**src/rtl/alu_ctrl_if.sv**
```systemverilog
// Command/response handshake between the CPU control logic and the ALU sequencer.
// master = command initiator and response consumer, slave = alu_ctrl.
interface alu_ctrl_if #(
  parameter int WIDTH = 8
);
  logic             cmd_valid;
  logic             cmd_ready;
  logic [2:0]       cmd_op;
  logic [WIDTH-1:0] cmd_a;
  logic [WIDTH-1:0] cmd_b;
  logic [2:0]       cmd_shift;

  logic             rsp_valid;
  logic             rsp_ready;
  logic [WIDTH-1:0] rsp_data;
  logic             rsp_carry;
  logic             rsp_err;

  modport master (
    output cmd_valid, cmd_op, cmd_a, cmd_b, cmd_shift, rsp_ready,
    input  cmd_ready, rsp_valid, rsp_data, rsp_carry, rsp_err
  );

  modport slave (
    input  cmd_valid, cmd_op, cmd_a, cmd_b, cmd_shift, rsp_ready,
    output cmd_ready, rsp_valid, rsp_data, rsp_carry, rsp_err
  );
endinterface

```
**src/rtl/alu_ctrl.sv**
```systemverilog
// Sequences one ALU operation per command over the ALU's shared bus and
// returns the captured result/carry on a valid/ready response.
module alu_ctrl #(
  parameter int WIDTH = 8
) (
  input  logic             clk,
  input  logic             rst_n,
  alu_ctrl_if.slave        host,
  output logic [WIDTH-1:0] alu_bus_out,
  input  logic [WIDTH-1:0] alu_bus_in,
  input  logic             alu_carry_in,
  output logic             alu_enable,
  output logic             rega_enable,
  output logic             regb_enable,
  output logic             rega_write_enable,
  output logic             regb_write_enable,
  output logic             mul_enable,
  output logic             sub_enable,
  output logic             shift_enable,
  output logic [2:0]       shift_pos
);

  localparam logic [2:0] IDLE   = 3'd0;
  localparam logic [2:0] LOAD_A = 3'd1;
  localparam logic [2:0] LOAD_B = 3'd2;
  localparam logic [2:0] EXEC   = 3'd3;
  localparam logic [2:0] READ   = 3'd4;
  localparam logic [2:0] RESP   = 3'd5;

  localparam logic [2:0] OP_ADD = 3'd0;
  localparam logic [2:0] OP_SUB = 3'd1;
  localparam logic [2:0] OP_MUL = 3'd2;
  localparam logic [2:0] OP_SHL = 3'd3;
  localparam logic [2:0] OP_RDA = 3'd4;

  logic [2:0]       state, next_state;
  logic [2:0]       op_q, shift_q;
  logic [WIDTH-1:0] a_q, b_q;
  logic             cmd_ready_q;
  logic [WIDTH-1:0] rsp_data_q;
  logic             rsp_carry_q, rsp_err_q;
  logic             accept;

  assign accept = (state == IDLE) && host.cmd_valid && cmd_ready_q;

  // NOTE: every output of a combinational block gets a default first, so no
  // path through the case leaves a value unassigned and infers a latch.
  always_comb begin
    next_state = state;
    case (state)
      IDLE:    if (accept) next_state = (host.cmd_op <= OP_RDA) ? LOAD_A : RESP;
      LOAD_A: begin
        if (op_q == OP_ADD || op_q == OP_SUB) next_state = LOAD_B;
        else if (op_q == OP_RDA)              next_state = READ;
        else                                  next_state = EXEC;
      end
      LOAD_B:  next_state = EXEC;
      EXEC:    next_state = READ;
      READ:    next_state = RESP;
      RESP:    if (host.rsp_ready) next_state = IDLE;
      default: next_state = IDLE;
    endcase
  end

  // NOTE: state registers use non-blocking assignments so every flop samples
  // the pre-edge values regardless of statement order.
  always_ff @(posedge clk or negedge rst_n) begin
    if (!rst_n) begin
      state       <= IDLE;
      cmd_ready_q <= 1'b0;
      op_q        <= '0;
      shift_q     <= '0;
      a_q         <= '0;
      b_q         <= '0;
      rsp_data_q  <= '0;
      rsp_carry_q <= 1'b0;
      rsp_err_q   <= 1'b0;
    end else begin
      state       <= next_state;
      // Registered so ready stays low through reset and rises one edge later.
      cmd_ready_q <= (next_state == IDLE);
      if (accept) begin
        op_q    <= host.cmd_op;
        shift_q <= host.cmd_shift;
        a_q     <= host.cmd_a;
        b_q     <= host.cmd_b;
        if (host.cmd_op > OP_RDA) begin
          rsp_data_q  <= '1;
          rsp_carry_q <= 1'b0;
          rsp_err_q   <= 1'b1;
        end
      end
      if (state == READ) begin
        rsp_data_q  <= alu_bus_in;
        rsp_carry_q <= (op_q == OP_RDA) ? 1'b0 : alu_carry_in;
        rsp_err_q   <= 1'b0;
      end
    end
  end

  // ALU controls decode only from registered state and the captured opcode.
  always_comb begin
    alu_bus_out       = '0;
    alu_enable        = 1'b0;
    rega_enable       = 1'b0;
    regb_enable       = 1'b0;
    rega_write_enable = 1'b0;
    regb_write_enable = 1'b0;
    mul_enable        = 1'b0;
    sub_enable        = 1'b0;
    shift_enable      = 1'b0;
    shift_pos         = '0;
    case (state)
      LOAD_A: begin
        rega_write_enable = 1'b1;
        alu_bus_out       = a_q;
      end
      LOAD_B: begin
        regb_write_enable = 1'b1;
        alu_bus_out       = b_q;
      end
      EXEC, READ: begin
        // Operation selects stay asserted into READ so the ALU output is settled.
        if (state == READ) begin
          if (op_q == OP_RDA) rega_enable = 1'b1;
          else                alu_enable  = 1'b1;
        end
        sub_enable   = (op_q == OP_SUB);
        mul_enable   = (op_q == OP_MUL);
        shift_enable = (op_q == OP_SHL);
        if (op_q == OP_SHL) shift_pos = shift_q;
      end
      default: ;
    endcase
  end

  assign host.cmd_ready = cmd_ready_q;
  assign host.rsp_valid = (state == RESP);
  assign host.rsp_data  = rsp_data_q;
  assign host.rsp_carry = rsp_carry_q;
  assign host.rsp_err   = rsp_err_q;

endmodule
```
**src/flat_wrapper.sv**
```systemverilog
// flat-port wrapper written by rule: the top's interface ports become plain ports
module alu_ctrl_flat 
#(
  parameter int WIDTH = 8
)
  (clk, rst_n, alu_bus_out, alu_bus_in, alu_carry_in, alu_enable, rega_enable, regb_enable, rega_write_enable, regb_write_enable, mul_enable, sub_enable, shift_enable, shift_pos, host_cmd_valid, host_cmd_op, host_cmd_a, host_cmd_b, host_cmd_shift, host_rsp_ready, host_cmd_ready, host_rsp_valid, host_rsp_data, host_rsp_carry, host_rsp_err);
  alu_ctrl_if #(.WIDTH(WIDTH)) host_i ();
  input  logic clk;
  input  logic rst_n;
  output logic [WIDTH-1:0] alu_bus_out;
  input  logic [WIDTH-1:0] alu_bus_in;
  input  logic alu_carry_in;
  output logic alu_enable;
  output logic rega_enable;
  output logic regb_enable;
  output logic rega_write_enable;
  output logic regb_write_enable;
  output logic mul_enable;
  output logic sub_enable;
  output logic shift_enable;
  output logic [2:0] shift_pos;
  input wire logic [$bits(host_i.cmd_valid)-1:0] host_cmd_valid;
  input wire logic [$bits(host_i.cmd_op)-1:0] host_cmd_op;
  input wire logic [$bits(host_i.cmd_a)-1:0] host_cmd_a;
  input wire logic [$bits(host_i.cmd_b)-1:0] host_cmd_b;
  input wire logic [$bits(host_i.cmd_shift)-1:0] host_cmd_shift;
  input wire logic [$bits(host_i.rsp_ready)-1:0] host_rsp_ready;
  output wire logic [$bits(host_i.cmd_ready)-1:0] host_cmd_ready;
  output wire logic [$bits(host_i.rsp_valid)-1:0] host_rsp_valid;
  output wire logic [$bits(host_i.rsp_data)-1:0] host_rsp_data;
  output wire logic [$bits(host_i.rsp_carry)-1:0] host_rsp_carry;
  output wire logic [$bits(host_i.rsp_err)-1:0] host_rsp_err;
  assign host_i.cmd_valid = host_cmd_valid;
  assign host_i.cmd_op = host_cmd_op;
  assign host_i.cmd_a = host_cmd_a;
  assign host_i.cmd_b = host_cmd_b;
  assign host_i.cmd_shift = host_cmd_shift;
  assign host_i.rsp_ready = host_rsp_ready;
  assign host_cmd_ready = host_i.cmd_ready;
  assign host_rsp_valid = host_i.rsp_valid;
  assign host_rsp_data = host_i.rsp_data;
  assign host_rsp_carry = host_i.rsp_carry;
  assign host_rsp_err = host_i.rsp_err;
  alu_ctrl #(.WIDTH(WIDTH)) u_core (.clk(clk), .rst_n(rst_n), .host(host_i), .alu_bus_out(alu_bus_out), .alu_bus_in(alu_bus_in), .alu_carry_in(alu_carry_in), .alu_enable(alu_enable), .rega_enable(rega_enable), .regb_enable(regb_enable), .rega_write_enable(rega_write_enable), .regb_write_enable(regb_write_enable), .mul_enable(mul_enable), .sub_enable(sub_enable), .shift_enable(shift_enable), .shift_pos(shift_pos));
endmodule
```
**config.mk**
```make
export PLATFORM = ihp-sg13g2
export DESIGN_NAME = alu_ctrl_flat
export DESIGN_NICKNAME = d
export VERILOG_FILES = /design/src/rtl/alu_ctrl_if.sv /design/src/rtl/alu_ctrl.sv /design/src/flat_wrapper.sv
export SDC_FILE = /design/constraint.sdc
export NUM_CORES = 1
export LEC_CHECK = 0
export ABC_CLOCK_PERIOD_IN_PS = 1700
export BUFFER_PORTS_ARGS = -buffer_cell sg13g2_buf_1
export CAP_MARGIN = 20
export CORE_MARGIN = 30
export CORE_UTILIZATION = 55
export CTS_BUF_LIST = sg13g2_buf_8
export DETAILED_ROUTE_END_ITERATION = 10
export PLACE_DENSITY = 0.88
export SYNTH_ARGS = -nofsm -noshare
export SYNTH_HDL_FRONTEND = slang
export SYNTH_SLANG_ARGS = --single-unit
```
**constraint.sdc**
```tcl
create_clock -name clk -period 1.7 [get_ports clk]
set_input_delay 0 -clock clk [delete_from_list [all_inputs] [get_ports clk]]
set_output_delay 0 -clock clk [all_outputs]
set_load 0.01 [all_outputs]
```
---- After elaboration in Yosys (flattened, before gate mapping) ----
Index checks and enable logic that the tools add are counted.
word-level totals
  logic and storage cells ................. 60
  flip-flop bits (word level) ............. 36
  output and inout bits ................... 31
cells by class
  multiplexer cells ....................... 30
  eq/ne operators ......................... 9
  reductions and logical operators ........ 10
  magnitude comparators ................... 2
operators by type and width
  kind                                                   number
  two-way mux 8 bit                                      3
  two-way mux 3 bit                                      7
  two-way mux 1 bit                                      18
  one-hot mux 3 bit (6 select lines)                     1
  one-hot mux 8 bit (2 select lines)                     1
  == test 3 x 2 -> 1 bit (second input constant)         4
  == test 3 bit (second input constant)                  3
  zero test 3 bit                                        3
  == test 3 x 1 -> 1 bit (second input constant)         2
  nonzero test 2 bit                                     2
  greater-than comparator 3 bit (second input constant)  1
  <= comparator 3 bit (second input constant)            1
  logical AND 1 bit                                      2
  AND reduction 2 bit                                    1
  OR reduction 2 bit                                     1
  logical OR 1 bit                                       1

---- Longest topological paths before layout ----
Gate-level depths: netlist of the first run.
  depth after elaboration ................. 6
  gate-level depth with buffers ........... 6
  depth with buffers taken out ............ 4

---- Worst setup path after synthesis of the first run ----
Ideal clock, no wire load.
  kind .................................... reg2reg
  from .................................... register u_core.state[2]
  to ...................................... register u_core.a_q[7]
  setup time .............................. 122 ps
  data arrival time ....................... 955 ps
  slack ................................... 623 ps
  period minus slack after synthesis ...... 1077 ps
  required time ........................... 1578 ps
  buffers on the path ..................... 2
  stages on the path, launching flop included .. 6
  cell sequence ........................... dfrbpq_1 -> buf_8 -> or2_1 -> nor3_2 -> buf_8 -> mux2_1
between the ends
  word-level cells in the longest chain between the ends .. 3
ends and longest elaborated chain
  what                            RTL line        text
  start: declaration              alu_ctrl.sv:36  logic [2:0] state, next_state;
  start signal: assignment        alu_ctrl.sv:79  state <= next_state;
  zero test 3 bit                 alu_ctrl.sv:44  assign accept = (state == IDLE) && host.cmd_valid && cmd_ready_q;
  logical AND 1 bit (2 in a row)  alu_ctrl.sv:44
  end signal: assignment          alu_ctrl.sv:85  a_q <= host.cmd_a;
  end: declaration                alu_ctrl.sv:38  logic [WIDTH-1:0] a_q, b_q;
No other way between the ends.
A chain may end at the register's enable or synchronous reset.

---- Worst setup path in the final report of the first run ----
  from .................................... register u_core.state[0]
  to ...................................... register u_core.rsp_data_q[1], in the netlist u_core.host.rsp_data[1]
between the ends
  word-level cells in the longest chain between the ends .. 5
  elaborated cells between the ends (all ways) .. 8
  classes of those cells .................. eq/ne (1); mux (1); reduce/logical (6)
ends and longest elaborated chain
  what                                  RTL line        text
  zero test 3 bit                       alu_ctrl.sv:44
  logical AND 1 bit (2 in a row)        alu_ctrl.sv:44
  nonzero test 2 bit (no source line)   -
  AND reduction 2 bit (no source line)  -
  end signal: assignment                alu_ctrl.sv:94  rsp_data_q <= alu_bus_in;
  end: declaration                      alu_ctrl.sv:40  logic [WIDTH-1:0] rsp_data_q;
Several ways; a longest one is shown, not always the timed one.

==> results of run 1 <==
==> per-stage QoR <==
stage	util, %	area, um2	hold WS [ns]
2_1_floorplan	-	3010	0.0956
3_3_place_gp	65.9	3470	0.173
3_5_place_dp	65.9	3470	0.176
4_1_cts	70.9	3740	0.000536
5_1_grt	70.9	3740	0.0103
6_report	70.9	3740	0.00742
==> logic make-up (layout without fill, tap and decap cells) <==
| family | after synthesis | after routing | synth area share (%) |
|---|---|---|---|
| AO/OA/AOI/OAI | 29 | 29 | 9.50 |
| buffers and inverters | 22 | 107 | 6.14 |
| multiplexers | 19 | 19 | 11.4 |
| AND/OR/NAND/NOR | 51 | 51 | 14.1 |
| other | 1 | 1 | 0.241 |
| flip-flops | 36 | 36 | 58.5 |
==> placed cells by master (no fill, tap or decap) <==
cell / n
sg13g2_dfrbpq_1: 36
sg13g2_a22oi_1: 8
sg13g2_inv_1: 17
sg13g2_a21oi_1: 11
sg13g2_o21ai_1: 8
sg13g2_and2_1: 5
sg13g2_tielo: 1
sg13g2_dlygate4sd3_1: 2
sg13g2_buf_1: 78
sg13g2_a21o_1: 1
sg13g2_nand3_1: 2
sg13g2_nand3b_1: 2
sg13g2_nor3_2: 1
sg13g2_or2_1: 1
sg13g2_buf_2: 1
sg13g2_nor2_1: 19
sg13g2_nor3_1: 3
sg13g2_mux2_1: 19
sg13g2_buf_8: 9
sg13g2_nand2b_1: 3
sg13g2_a221oi_1: 1
sg13g2_nor4_1: 2
sg13g2_nor2b_1: 2
sg13g2_nand2_1: 11
==> where the power goes <==
part / switching, W / internal (W)
registers: 0.000153 / 0.00170
logic: 0.000426 / 0.000385
clock network: 0.000225 / 0.000395
==> layer usage <==
layer | GRT usage (%) | routed length (um)
Metal2 | 11.1 | 3090
Metal3 | 9.30 | 3270
Metal4 | 0 | 48
Metal5 | 0 | 0
==> sequential cells by signal (all words and copies together) (netlist names) <==
name and cells:
u_core.host.cmd_ready 1, u_core.shift_q 3, u_core.host.rsp_carry 1, u_core.host.rsp_err 1
u_core.b_q 8, u_core.host.rsp_data 8, u_core.a_q 8, u_core.op_q 3
u_core.state 3
==> critical path, cell delays in order (launching register included) <==
cell and delay, ns:
sg13g2_dfrbpq_1 0.23, sg13g2_or2_1 0.16, sg13g2_nor4_1 0.34, sg13g2_buf_1 0.24
sg13g2_nor2_1 0.06, sg13g2_a21oi_1 0.08
==> final cells by class <==
| type | count | area (um2) | area share (%) |
|---|---|---|---|
| Timing Repair Buffer | 81 | 608 | 16.2 |
| Tie cell | 1 | 7.26 | 0.194 |
| Clock buffer | 9 | 212 | 5.67 |
| Inverter | 13 | 70.8 | 1.89 |
| Multi-Input combinational cell | 99 | 1060 | 28.3 |
| Sequential cell | 36 | 1760 | 47.1 |
| Clock inverter | 4 | 21.8 | 0.582 |
==> worst max path at each step <==
stage,from,to,slack (ns),cells past startpoint
2_1_floorplan,u_core.state[2],u_core.a_q[7],0.62,5
3_3_place_gp,u_core.state[0],u_core.a_q[0],0.51,4
3_5_place_dp,u_core.state[0],u_core.host.rsp_data[1],0.45,5
4_1_cts,u_core.state[0],u_core.host.rsp_data[1],0.45,5
5_1_grt,u_core.state[0],u_core.host.rsp_data[5],0.33,5
6_report,u_core.state[0],u_core.host.rsp_data[1],0.47,5
==> results.txt, run 1 <==
----------------------------------------------------
[Critical path]
  R2r endpoint ... u_core.host.rsp_data[1]
  Type of the worst setup path ... reg2reg
  Kind of end point of the critical path ... flip-flop
  Arr. time, crit path ... 1.27 ns
  Startpoint of the worst-slack reg-to-reg timing path ... u_core.state[0]
  Data required time of the critical path ... around 1.7 ns
  Kind of start point of the critical path ... flip-flop
  Register-to-register path setup slack ... 0.47 ns
  Maximum fanout count along the critical path ... 8
  Worst reg-to-reg path cell count ... 5

[Layout]
  Number of inserted filler cells in the final layout ... 236
  Final layout net count ... 276
  Non-Filler Instances ... 243
  Synth-to-layout area growth ... 24.1%
  Proportion of layout cells with a drive suffix above 1 ... 4.53%
  Antenna diode instance count ... 0

[STA]
  Number of max-fanout violations in the final report ... 0
  Final critical delay including setup and external delays ... 1.23 ns
  Worst Skew ... 0.00139 ns
  Slew @ Worst Pin ... approximately 0.36 ns
  Final Max Tran Viols ... 0
  Worst slew margin relative to its limit ... 85.6%
  Final critical-path share of the clock period ... 72.6%
  Highest Clock Rate ... 0.810 GHz
  Final-report hold violation count ... 0
  Setup Total Neg Slack ... 0 ns
  Unrepaired setup endpoints after global routing ... false
  Worst path setup slack after routing ... ~0.47 ns
  Count of endpoints failing setup in the final report ... 0

[Power and ir drop]
  IR drop worst, VDD ... just over 9 mV
  Leakage ... 120 nW
  Power density over the cells ... just under 900 nW/um2
  Final total power ... 0.00328 W

[Global route]
  Total routing resource utilization after global routing ... 5.06%
  Number of global-route vias before repair ... 1,437
  Maximum number of pins on one net before global-route repair ... 9
  Global-route wire length before repair ... 9680 um
  Remaining global-route overflow ... 0
  Number of antenna violations at the first check in global routing ... 0

[Synthesis]
  Yosys warns ... 1
  Count of unique library cells instantiated by Yosys ... 22
  Largest area contributor in the netlist ... sg13g2_dfrbpq_1
  Share of the yosys chip area belonging to registers ... about three fifths
  Gate count after technology mapping ... about 160
  Most instantiated library cell after synthesis ... sg13g2_dfrbpq_1
  Fraction of post-synthesis cell area in the top cell type by area ... 58.5%
  Main flop type after synthesis ... sg13g2_dfrbpq_1
  Area of the mapped netlist ... 3010 um2
  Top cell types by occurrence after synthesis ... 36 x sg13g2_dfrbpq_1, 19 x sg13g2_mux2_1, 19 x sg13g2_nor2_1, 13 x sg13g2_inv_1
  Total of flip-flops plus latches after synthesis ... 36
  Syn avg cell area ... roughly 19 um2
  Total nets after synthesis ... approximately 190
  Top cells by area, synth ... sg13g2_dfrbpq_1 59%, sg13g2_mux2_1 11%, sg13g2_nor2_1 4.6%, sg13g2_a21oi_1 3.3%, sg13g2_a22oi_1 2.9%

[Placed design]
  # port buffers ... 64
  Placer's final routability congestion estimate ... 0.553
  Setup WS pre-CTS ... 0.452 ns
  Placed cells ... 228
  Detailed-placement wirelength estimate ... 5370 um

[CTS]
  Count of cells resized by post-cts repair ... 0
  Clock-pin transition on the worst setup and hold timing paths ... 0.03 ns
  TritonCTS clock tree ... built
  Clock net sink count ... 36
  Cts-stage hold buffer count ... 2
  CTS Root Buffer Type ... sg13g2_buf_8
  Number of setup buffers added after CTS ... 0
  Worst-Skew Late Latency ... 0.17 ns
  # H-tree levels ... 3
  CTS Buffer Depth ... 2
  TritonCTS buffer count ... 9

[Routing]
  1st-pass router iterations ... 4
  Ratio of routed vias to standard cells ... 5.34
  WL/cell ... 26.4 um
  Routed Wire Length ... 6410 um
  Vias after detailed routing ... 1,298
  Number of violations reported at the end of detailed-routing iteration 0 ... 45
  Remaining number of nets flagged by the antenna check after routing ... 0
  Residual DRC ... 0

[Floorplanning]
  Die extent in x ... 134 um
  I/O pin cnt ... 66
  Initial standard-cell utilization of the core ... 57.1%
  Number of well taps ... 0
  Die H ... around 130 um
  Placeable core area ... 5270 um2
  Die ar. ... about 18,000 um2
  Number of rows in the core area ... 19

[Run]
  Max-capacitance violation count ... 0

[Worst hold path]
  Destination of the worst hold path ... u_core.op_q[0]
  Origin of the worst min-delay path ... host_cmd_op[0]
  Type of the worst min-delay path ... in2reg
  Worst hold path depth ... 3

[Outcome]
  Status ... finished, final reports clean

----------------------------------------------------
(Power assumes the default switching activity.)
==> run 2, diff against run 1 <==
--- a/config.mk
+++ b/config.mk
@@ -5,14 +5,15 @@
 export SDC_FILE = /design/constraint.sdc
 export NUM_CORES = 1
 export LEC_CHECK = 0
-export ABC_CLOCK_PERIOD_IN_PS = 1700
+export ABC_CLOCK_PERIOD_IN_PS = 1000
 export BUFFER_PORTS_ARGS = -buffer_cell sg13g2_buf_1
 export CAP_MARGIN = 20
+export CORE_ASPECT_RATIO = 0.6
 export CORE_MARGIN = 30
-export CORE_UTILIZATION = 55
+export CORE_UTILIZATION = 46
 export CTS_BUF_LIST = sg13g2_buf_8
 export DETAILED_ROUTE_END_ITERATION = 10
-export PLACE_DENSITY = 0.88
+export PLACE_DENSITY = 0.78
 export SYNTH_ARGS = -nofsm -noshare
 export SYNTH_HDL_FRONTEND = slang
 export SYNTH_SLANG_ARGS = --single-unit
==> constraint.sdc (replaced) <==
create_clock -name clk -period 1 [get_ports clk]
set_input_delay 0 -clock clk [delete_from_list [all_inputs] [get_ports clk]]
set_output_delay 0 -clock clk [all_outputs]
set_load 0.01 [all_outputs]
==> run 2 against run 1 <==
Against the previous run: clock skew increased by 0.0012 ns; wire length increased by 10%; sequential power increased by 71%; worst hold slack improved by 0.0015 ns; core utilization decreased by 7.0 points; final cell count increased by 6.2%; clock power increased by 71%; design area increased by 7.7%; sequential cell count unchanged; critical path type unchanged; critical endpoint is now u_core.a_q[4]; largest cell class unchanged; highest routed layer unchanged.
==> results.txt, run 2 (synthesis gave the netlist of run 1 again) <==
----------------------------------------------------
[Critical path]
  Startpoint of the worst-slack reg-to-reg timing path ... u_core.state[0]
  Kind of end point of the critical path ... flip-flop
  Worst reg-to-reg path cell count ... 5
  Register-to-register path setup slack ... 0.04 ns
  Kind of start point of the critical path ... flip-flop
  R2r endpoint ... u_core.a_q[4]
  Arr. time, crit path ... 1.01 ns
  Data required time of the critical path ... 1.05 ns
  Maximum fanout count along the critical path ... 8
  Type of the worst setup path ... reg2reg

[Layout]
  Final layout net count ... 291
  Most frequent cells in the layout ... 75 x sg13g2_buf_1, 34 x sg13g2_dfrbpq_1, 19 x sg13g2_mux2_1
  Non-Filler Instances ... 258
  Proportion of layout cells with a drive suffix above 1 ... 15.5%
  Final Core Density ... 63.9%
  Synth-to-layout area growth ... 33.7%
  Antenna diode instance count ... 0
  Most common cell after layout, fill and taps aside ... sg13g2_buf_1

[Routing]
  Number of violations reported at the end of detailed-routing iteration 0 ... 113
  Total Metal4 wirelength after detailed routing ... between 50 and 60 um
  WL/cell ... 27.4 um
  Ratio of routed vias to standard cells ... 5.37
  Wire length the detailed router placed on Metal2 ... 3470 um
  Routed Wire Length ... 7080 um
  Total Metal3 wirelength after detailed routing ... 3540 um
  1st-pass router iterations ... 4
  Residual DRC ... 0
  Vias after detailed routing ... 1,386
  Remaining number of nets flagged by the antenna check after routing ... 0

[Global route]
  Remaining global-route overflow ... 0
  Global-route wire length before repair ... 10,100 um
  Total routing resource utilization after global routing ... around 4.7%
  Maximum number of pins on one net before global-route repair ... 9
  Number of global-route vias before repair ... ~1,400
  Number of antenna violations at the first check in global routing ... 0

[CTS]
  CTS Root Buffer Type ... sg13g2_buf_8
  Worst-Skew Late Latency ... 0.17 ns
  Clock net sink count ... 36
  TritonCTS clock tree ... built
  # H-tree levels ... 3
  CTS Buffer Depth ... 2
  Clock-pin transition on the worst setup and hold timing paths ... 0.03 ns
  TritonCTS buffer count ... 9

[Power and ir drop]
  Power density over the cells ... approximately 1500 nW/um2
  IR drop worst, VDD ... 12.4 mV
  Leakage ... 169 nW

[STA]
  Count of endpoints failing setup in the final report ... 0
  Final Max Tran Viols ... 0
  Number of max-fanout violations in the final report ... 0
  Highest Clock Rate ... 1.04 GHz
  Setup Total Neg Slack ... 0 ns
  Final critical delay including setup and external delays ... 0.960 ns
  Slew @ Worst Pin ... 0.233 ns
  Worst slew margin relative to its limit ... approximately 91%
  Final hold slack ... 0.00887 ns
  Worst Skew ... 0.00260 ns
  Final-report hold violation count ... 0
  Final critical-path share of the clock period ... 96.0%
  Worst path setup slack after routing ... 0.0398 ns
  Unrepaired setup endpoints after global routing ... true

[Placed design]
  Setup WS pre-CTS ... -0.0489 ns
  Placed cells ... 234
  Detailed-placement wirelength estimate ... 5630 um
  Placer's final routability congestion estimate ... 0.543
  # port buffers ... 64

[Worst hold path]
  Destination of the worst hold path ... u_core.host.rsp_data[0]
  Origin of the worst min-delay path ... alu_bus_in[0]
  Worst hold path depth ... 3
  Type of the worst min-delay path ... in2reg

[Floorplanning]
  Initial standard-cell utilization of the core ... a little under half
  Die H ... 123 um
  Die ar. ... a little over 20,000 um2
  Number of well taps ... 0
  Number of rows in the core area ... 16
  I/O pin cnt ... 66
  Die extent in x ... 164 um
  Placeable core area ... around 6300 um2

[Run]
  Max-capacitance violation count ... 0

[Outcome]
  Status ... finished, final reports clean

----------------------------------------------------
[run 2: cell types whose count changed in the layout (fill, tap and decap cells not counted), moves of 2 or more]
| cell | before | now |
|---|---|---|
| sg13g2_buf_1 | 78 | 75 |
| sg13g2_buf_2 | 1 | 10 |
| sg13g2_buf_4 | 0 | 3 |
| sg13g2_buf_8 | 9 | 15 |
| sg13g2_dfrbpq_1 | 36 | 34 |
| sg13g2_dfrbpq_2 | 0 | 2 |
| sg13g2_nor2_1 | 19 | 16 |
| sg13g2_nor2_2 | 0 | 3 |
[run 2: timing repair]
item,CTS,global route
pin swaps,0,5
hold buffers,2,0
endpoints found under the setup margin,22,29
gates resized for setup,11,15
endpoints found under the hold margin,2,0
setup buffers,2,7
[run 2: final cells by class]
type	count	area [um2]
fillers	317	2270
flip-flops and latches	36	1770
multi-input cells	99	1090
repair buffers	96	853
clock buffers	9	212
inverters	13	72.6
clock inverters	4	21.8
tie cells	1	7.26
[run 2: worst max-delay path, cell delays in order (launching register included)]
cell             delay, ns
sg13g2_dfrbpq_2       0.20
sg13g2_or2_1          0.16
sg13g2_nor3_2         0.11
sg13g2_buf_4          0.14
sg13g2_buf_8          0.09
sg13g2_mux2_1         0.15
[run 2: worst max path at each step]
stage | slack, ns | endpoint | from | cells after the start
6_report | 0.04 | u_core.a_q[4] | u_core.state[0] | 5
5_1_grt | -0.02 | alu_bus_out[3] | u_core.state[2] | 7
4_1_cts | -0.01 | mul_enable | u_core.state[0] | 5
3_5_place_dp | -0.05 | u_core.host.rsp_data[2] | u_core.state[0] | 6
3_3_place_gp | 0.03 | u_core.host.rsp_data[5] | u_core.state[1] | 6
2_1_floorplan | -0.05 | u_core.a_q[7] | u_core.state[2] | 5
[run 2: metrics by stage]
stage | total power [W] | area [um2]
floorplan | 0.00406 | 3010
global placement | 0.00461 | 3580
detailed placement | 0.00464 | 3580
CTS | 0.00581 | 3900
global route | 0.00621 | 4030
finish | 0.00591 | 4030
[run 2: power by group]
| group | internal, W | switching (W) |
|---|---|---|
| Sequential | 0.00289 | 0.000268 |
| Combinational | 0.000857 | 0.000825 |
| Clock | 0.000671 | 0.000392 |
| Total | 0.00442 | 0.00149 |
[run 2: metal layers]
layer | GRT usage, % | part of all wire, % | vias up
Metal1 | - | - | 758
Metal5 | 0 | 0 | -
Metal3 | 9.04 | 50 | 19
Metal2 | 9.82 | 49 | 609
Metal4 | 0 | 0.82 | 0
==> run 3, diff against run 2 <==
--- a/config.mk
+++ b/config.mk
@@ -5,15 +5,15 @@
 export SDC_FILE = /design/constraint.sdc
 export NUM_CORES = 1
 export LEC_CHECK = 0
-export ABC_CLOCK_PERIOD_IN_PS = 1000
+export ABC_CLOCK_PERIOD_IN_PS = 1100
 export BUFFER_PORTS_ARGS = -buffer_cell sg13g2_buf_1
 export CAP_MARGIN = 20
-export CORE_ASPECT_RATIO = 0.6
 export CORE_MARGIN = 30
-export CORE_UTILIZATION = 46
+export CORE_UTILIZATION = 51
 export CTS_BUF_LIST = sg13g2_buf_8
 export DETAILED_ROUTE_END_ITERATION = 10
-export PLACE_DENSITY = 0.78
+export PLACE_DENSITY = 0.82
+export SKIP_LAST_GASP = 1
 export SYNTH_ARGS = -nofsm -noshare
 export SYNTH_HDL_FRONTEND = slang
 export SYNTH_SLANG_ARGS = --single-unit
==> constraint.sdc (replaced) <==
create_clock -name clk -period 1.1 [get_ports clk]
set_input_delay 0 -clock clk [delete_from_list [all_inputs] [get_ports clk]]
set_output_delay 0 -clock clk [all_outputs]
set_load 0.01 [all_outputs]
==> run 3 against run 2 <==
Against the previous run: count of clock-buffer cells in the layout stayed put; die area decreased by 7.2%; worst hold slack got worse by 0.0016 ns; critical endpoint is now u_core.b_q[3]; largest cell class unchanged.
==> results.txt, run 3 (synthesis gave the netlist of run 1 again) <==
----------------------------------------------------
[Layout]
  Area occupied by multi-input gates ... 1090 um2
  Most common cell after layout, fill and taps aside ... sg13g2_buf_1
  Proportion of layout cells with a drive suffix above 1 ... between 10 and 15%
  Non-Filler Instances ... 246
  Final layout net count ... 279
  Synth-to-layout area growth ... 26.9%
  Final Core Density ... about two thirds
  Flip-flop and latch area ... 1770 um2
  Most frequent cells in the layout ... 75 x sg13g2_buf_1, 35 x sg13g2_dfrbpq_1, 19 x sg13g2_mux2_1
  Number of inserted filler cells in the final layout ... 277
  Antenna diode instance count ... 0

[STA]
  Final critical delay including setup and external delays ... 1.05 ns
  Setup Total Neg Slack ... 0 ns
  Worst slew margin relative to its limit ... 88.9%
  Final Max Tran Viols ... 0
  Slew @ Worst Pin ... 0.277 ns
  Number of max-fanout violations in the final report ... 0
  Final-report hold violation count ... 0
  Highest Clock Rate ... between 0.9 and 1 GHz
  Final hold slack ... 0.00723 ns
  Final critical-path share of the clock period ... 95.9%
  Unrepaired setup endpoints after global routing ... true
  Worst Skew ... around 0.0027 ns
  Count of endpoints failing setup in the final report ... 0

[Run]
  Max-capacitance violation count ... 0

[Floorplanning]
  Placeable core area ... 5770 um2
  Die ar. ... about 19,000 um2
  Initial standard-cell utilization of the core ... 52.2%
  Die H ... 137 um
  Die extent in x ... 137 um
  Number of rows in the core area ... 20
  I/O pin cnt ... 66
  Number of well taps ... 0

[Critical path]
  Worst path slowest cell ... sg13g2_dfrbpq_1
  Maximum fanout count along the critical path ... 8
  Number of buffers and inverters on the critical path ... 2
  Type of the worst setup path ... reg2reg
  Data required time of the critical path ... 1.15 ns
  Startpoint of the worst-slack reg-to-reg timing path ... u_core.state[0]
  CP Launch Point ... u_core.state[0]
  Kind of end point of the critical path ... flip-flop
  Crit-path leading delay family ... simple AND/OR/NAND/NOR gates
  Arr. time, crit path ... approximately 1.1 ns
  Kind of start point of the critical path ... flip-flop
  Ordered list of cells on the worst path ... or2_1, nor3_2, buf_8, buf_2, mux2_1
  Max stage delay on crit path ... 0.21 ns

[Routing]
  Residual DRC ... 0
  Number of violations reported at the end of detailed-routing iteration 0 ... 53
  Routed Wire Length ... approximately 6400 um
  Vias after detailed routing ... approximately 1,300
  Ratio of routed vias to standard cells ... roughly 5.3
  Remaining number of nets flagged by the antenna check after routing ... 0
  1st-pass router iterations ... 2
  WL/cell ... roughly 26 um

[Global route]
  Total routing resource utilization after global routing ... 4.63%
  Maximum number of pins on one net before global-route repair ... 9
  Number of antenna violations at the first check in global routing ... 0
  Global-route wire length before repair ... 9420 um
  Number of global-route vias before repair ... 1,404
  Remaining global-route overflow ... 0

[CTS]
  # H-tree levels ... 3
  Clock-pin transition on the worst setup and hold timing paths ... 0.03 ns
  Worst-Skew Late Latency ... approximately 0.17 ns
  CTS Root Buffer Type ... sg13g2_buf_8
  Cts-stage hold buffer count ... 0
  TritonCTS clock tree ... built
  TritonCTS buffer count ... 9
  CTS Buffer Depth ... 2
  Clock net sink count ... 36

[Placed design]
  Detailed-placement wirelength estimate ... 5480 um
  # port buffers ... 64
  Placed cells ... 233
  Placer's final routability congestion estimate ... 0.591

[Outcome]
  Status ... finished, final reports clean

[Worst hold path]
  Origin of the worst min-delay path ... alu_carry_in
  Type of the worst min-delay path ... in2reg

[Power and ir drop]
  Final total power ... 0.00515 W
  IR drop worst, VDD ... about 10 mV
  Power density over the cells ... 1350 nW/um2
  Leakage ... 147 nW

----------------------------------------------------
[run 3: cell types whose count changed in the layout (fill, tap and decap cells not counted), sizes merged]
cell and delta:
dlygate4sd3 -2, buf -10
[run 3: power breakdown]
group	internal [W]	switching [W]
registers	0.00263	0.000237
logic	0.000657	0.000678
clock network	0.000610	0.000344
[run 3: final timing paths]
kind,slack [ns],cells after the start,end
max,0.05,5,u_core.b_q[3]
min,0.007,3,u_core.host.rsp_carry
max reg2reg,0.05,5,u_core.b_q[3]
min reg2reg,0.30,2,u_core.host.rsp_carry
max in group asynchronous,0.67,3,u_core.host.cmd_ready
min in group asynchronous,0.11,1,u_core.a_q[3]
[run 3: per-stage QoR]
stage	worst slack, ns	instance area, um2
after floorplan	0.0231	3010
final	0.0455	3820
after detailed placement	0.0474	3560
after global routing	-0.00340	3820
after global placement	0.104	3560
after CTS	0.00437	3800
[run 3: cell type report]
cell class	count	area share, %
Clock inverter	4	0.570
Timing Repair Buffer	84	17.3
Multi-Input combinational cell	99	28.4
Inverter	13	1.85
Tie cell	1	0.190
Sequential cell	36	46.2
Clock buffer	9	5.55
[run 3: routing by layer]
layer | global-route usage, % | up-vias | wire length, um
Metal2 | 9.85 | 563 | 3020
Metal4 | 0 | 0 | 15
Metal3 | 8.76 | 2 | 3370
Metal1 | - | 731 | -
Metal5 | 0 | - | 0
[run 3: worst min-delay path, stage by stage]
cell             delay (ns)
sg13g2_buf_1           0.05
sg13g2_nand2b_1        0.04
sg13g2_o21ai_1         0.05
[run 3: what timing repair did]
action	in CTS	in global routing
resized for setup	1	7
endpoints found under the setup margin	3	21
setup buffers	0	0
pin swaps	0	0
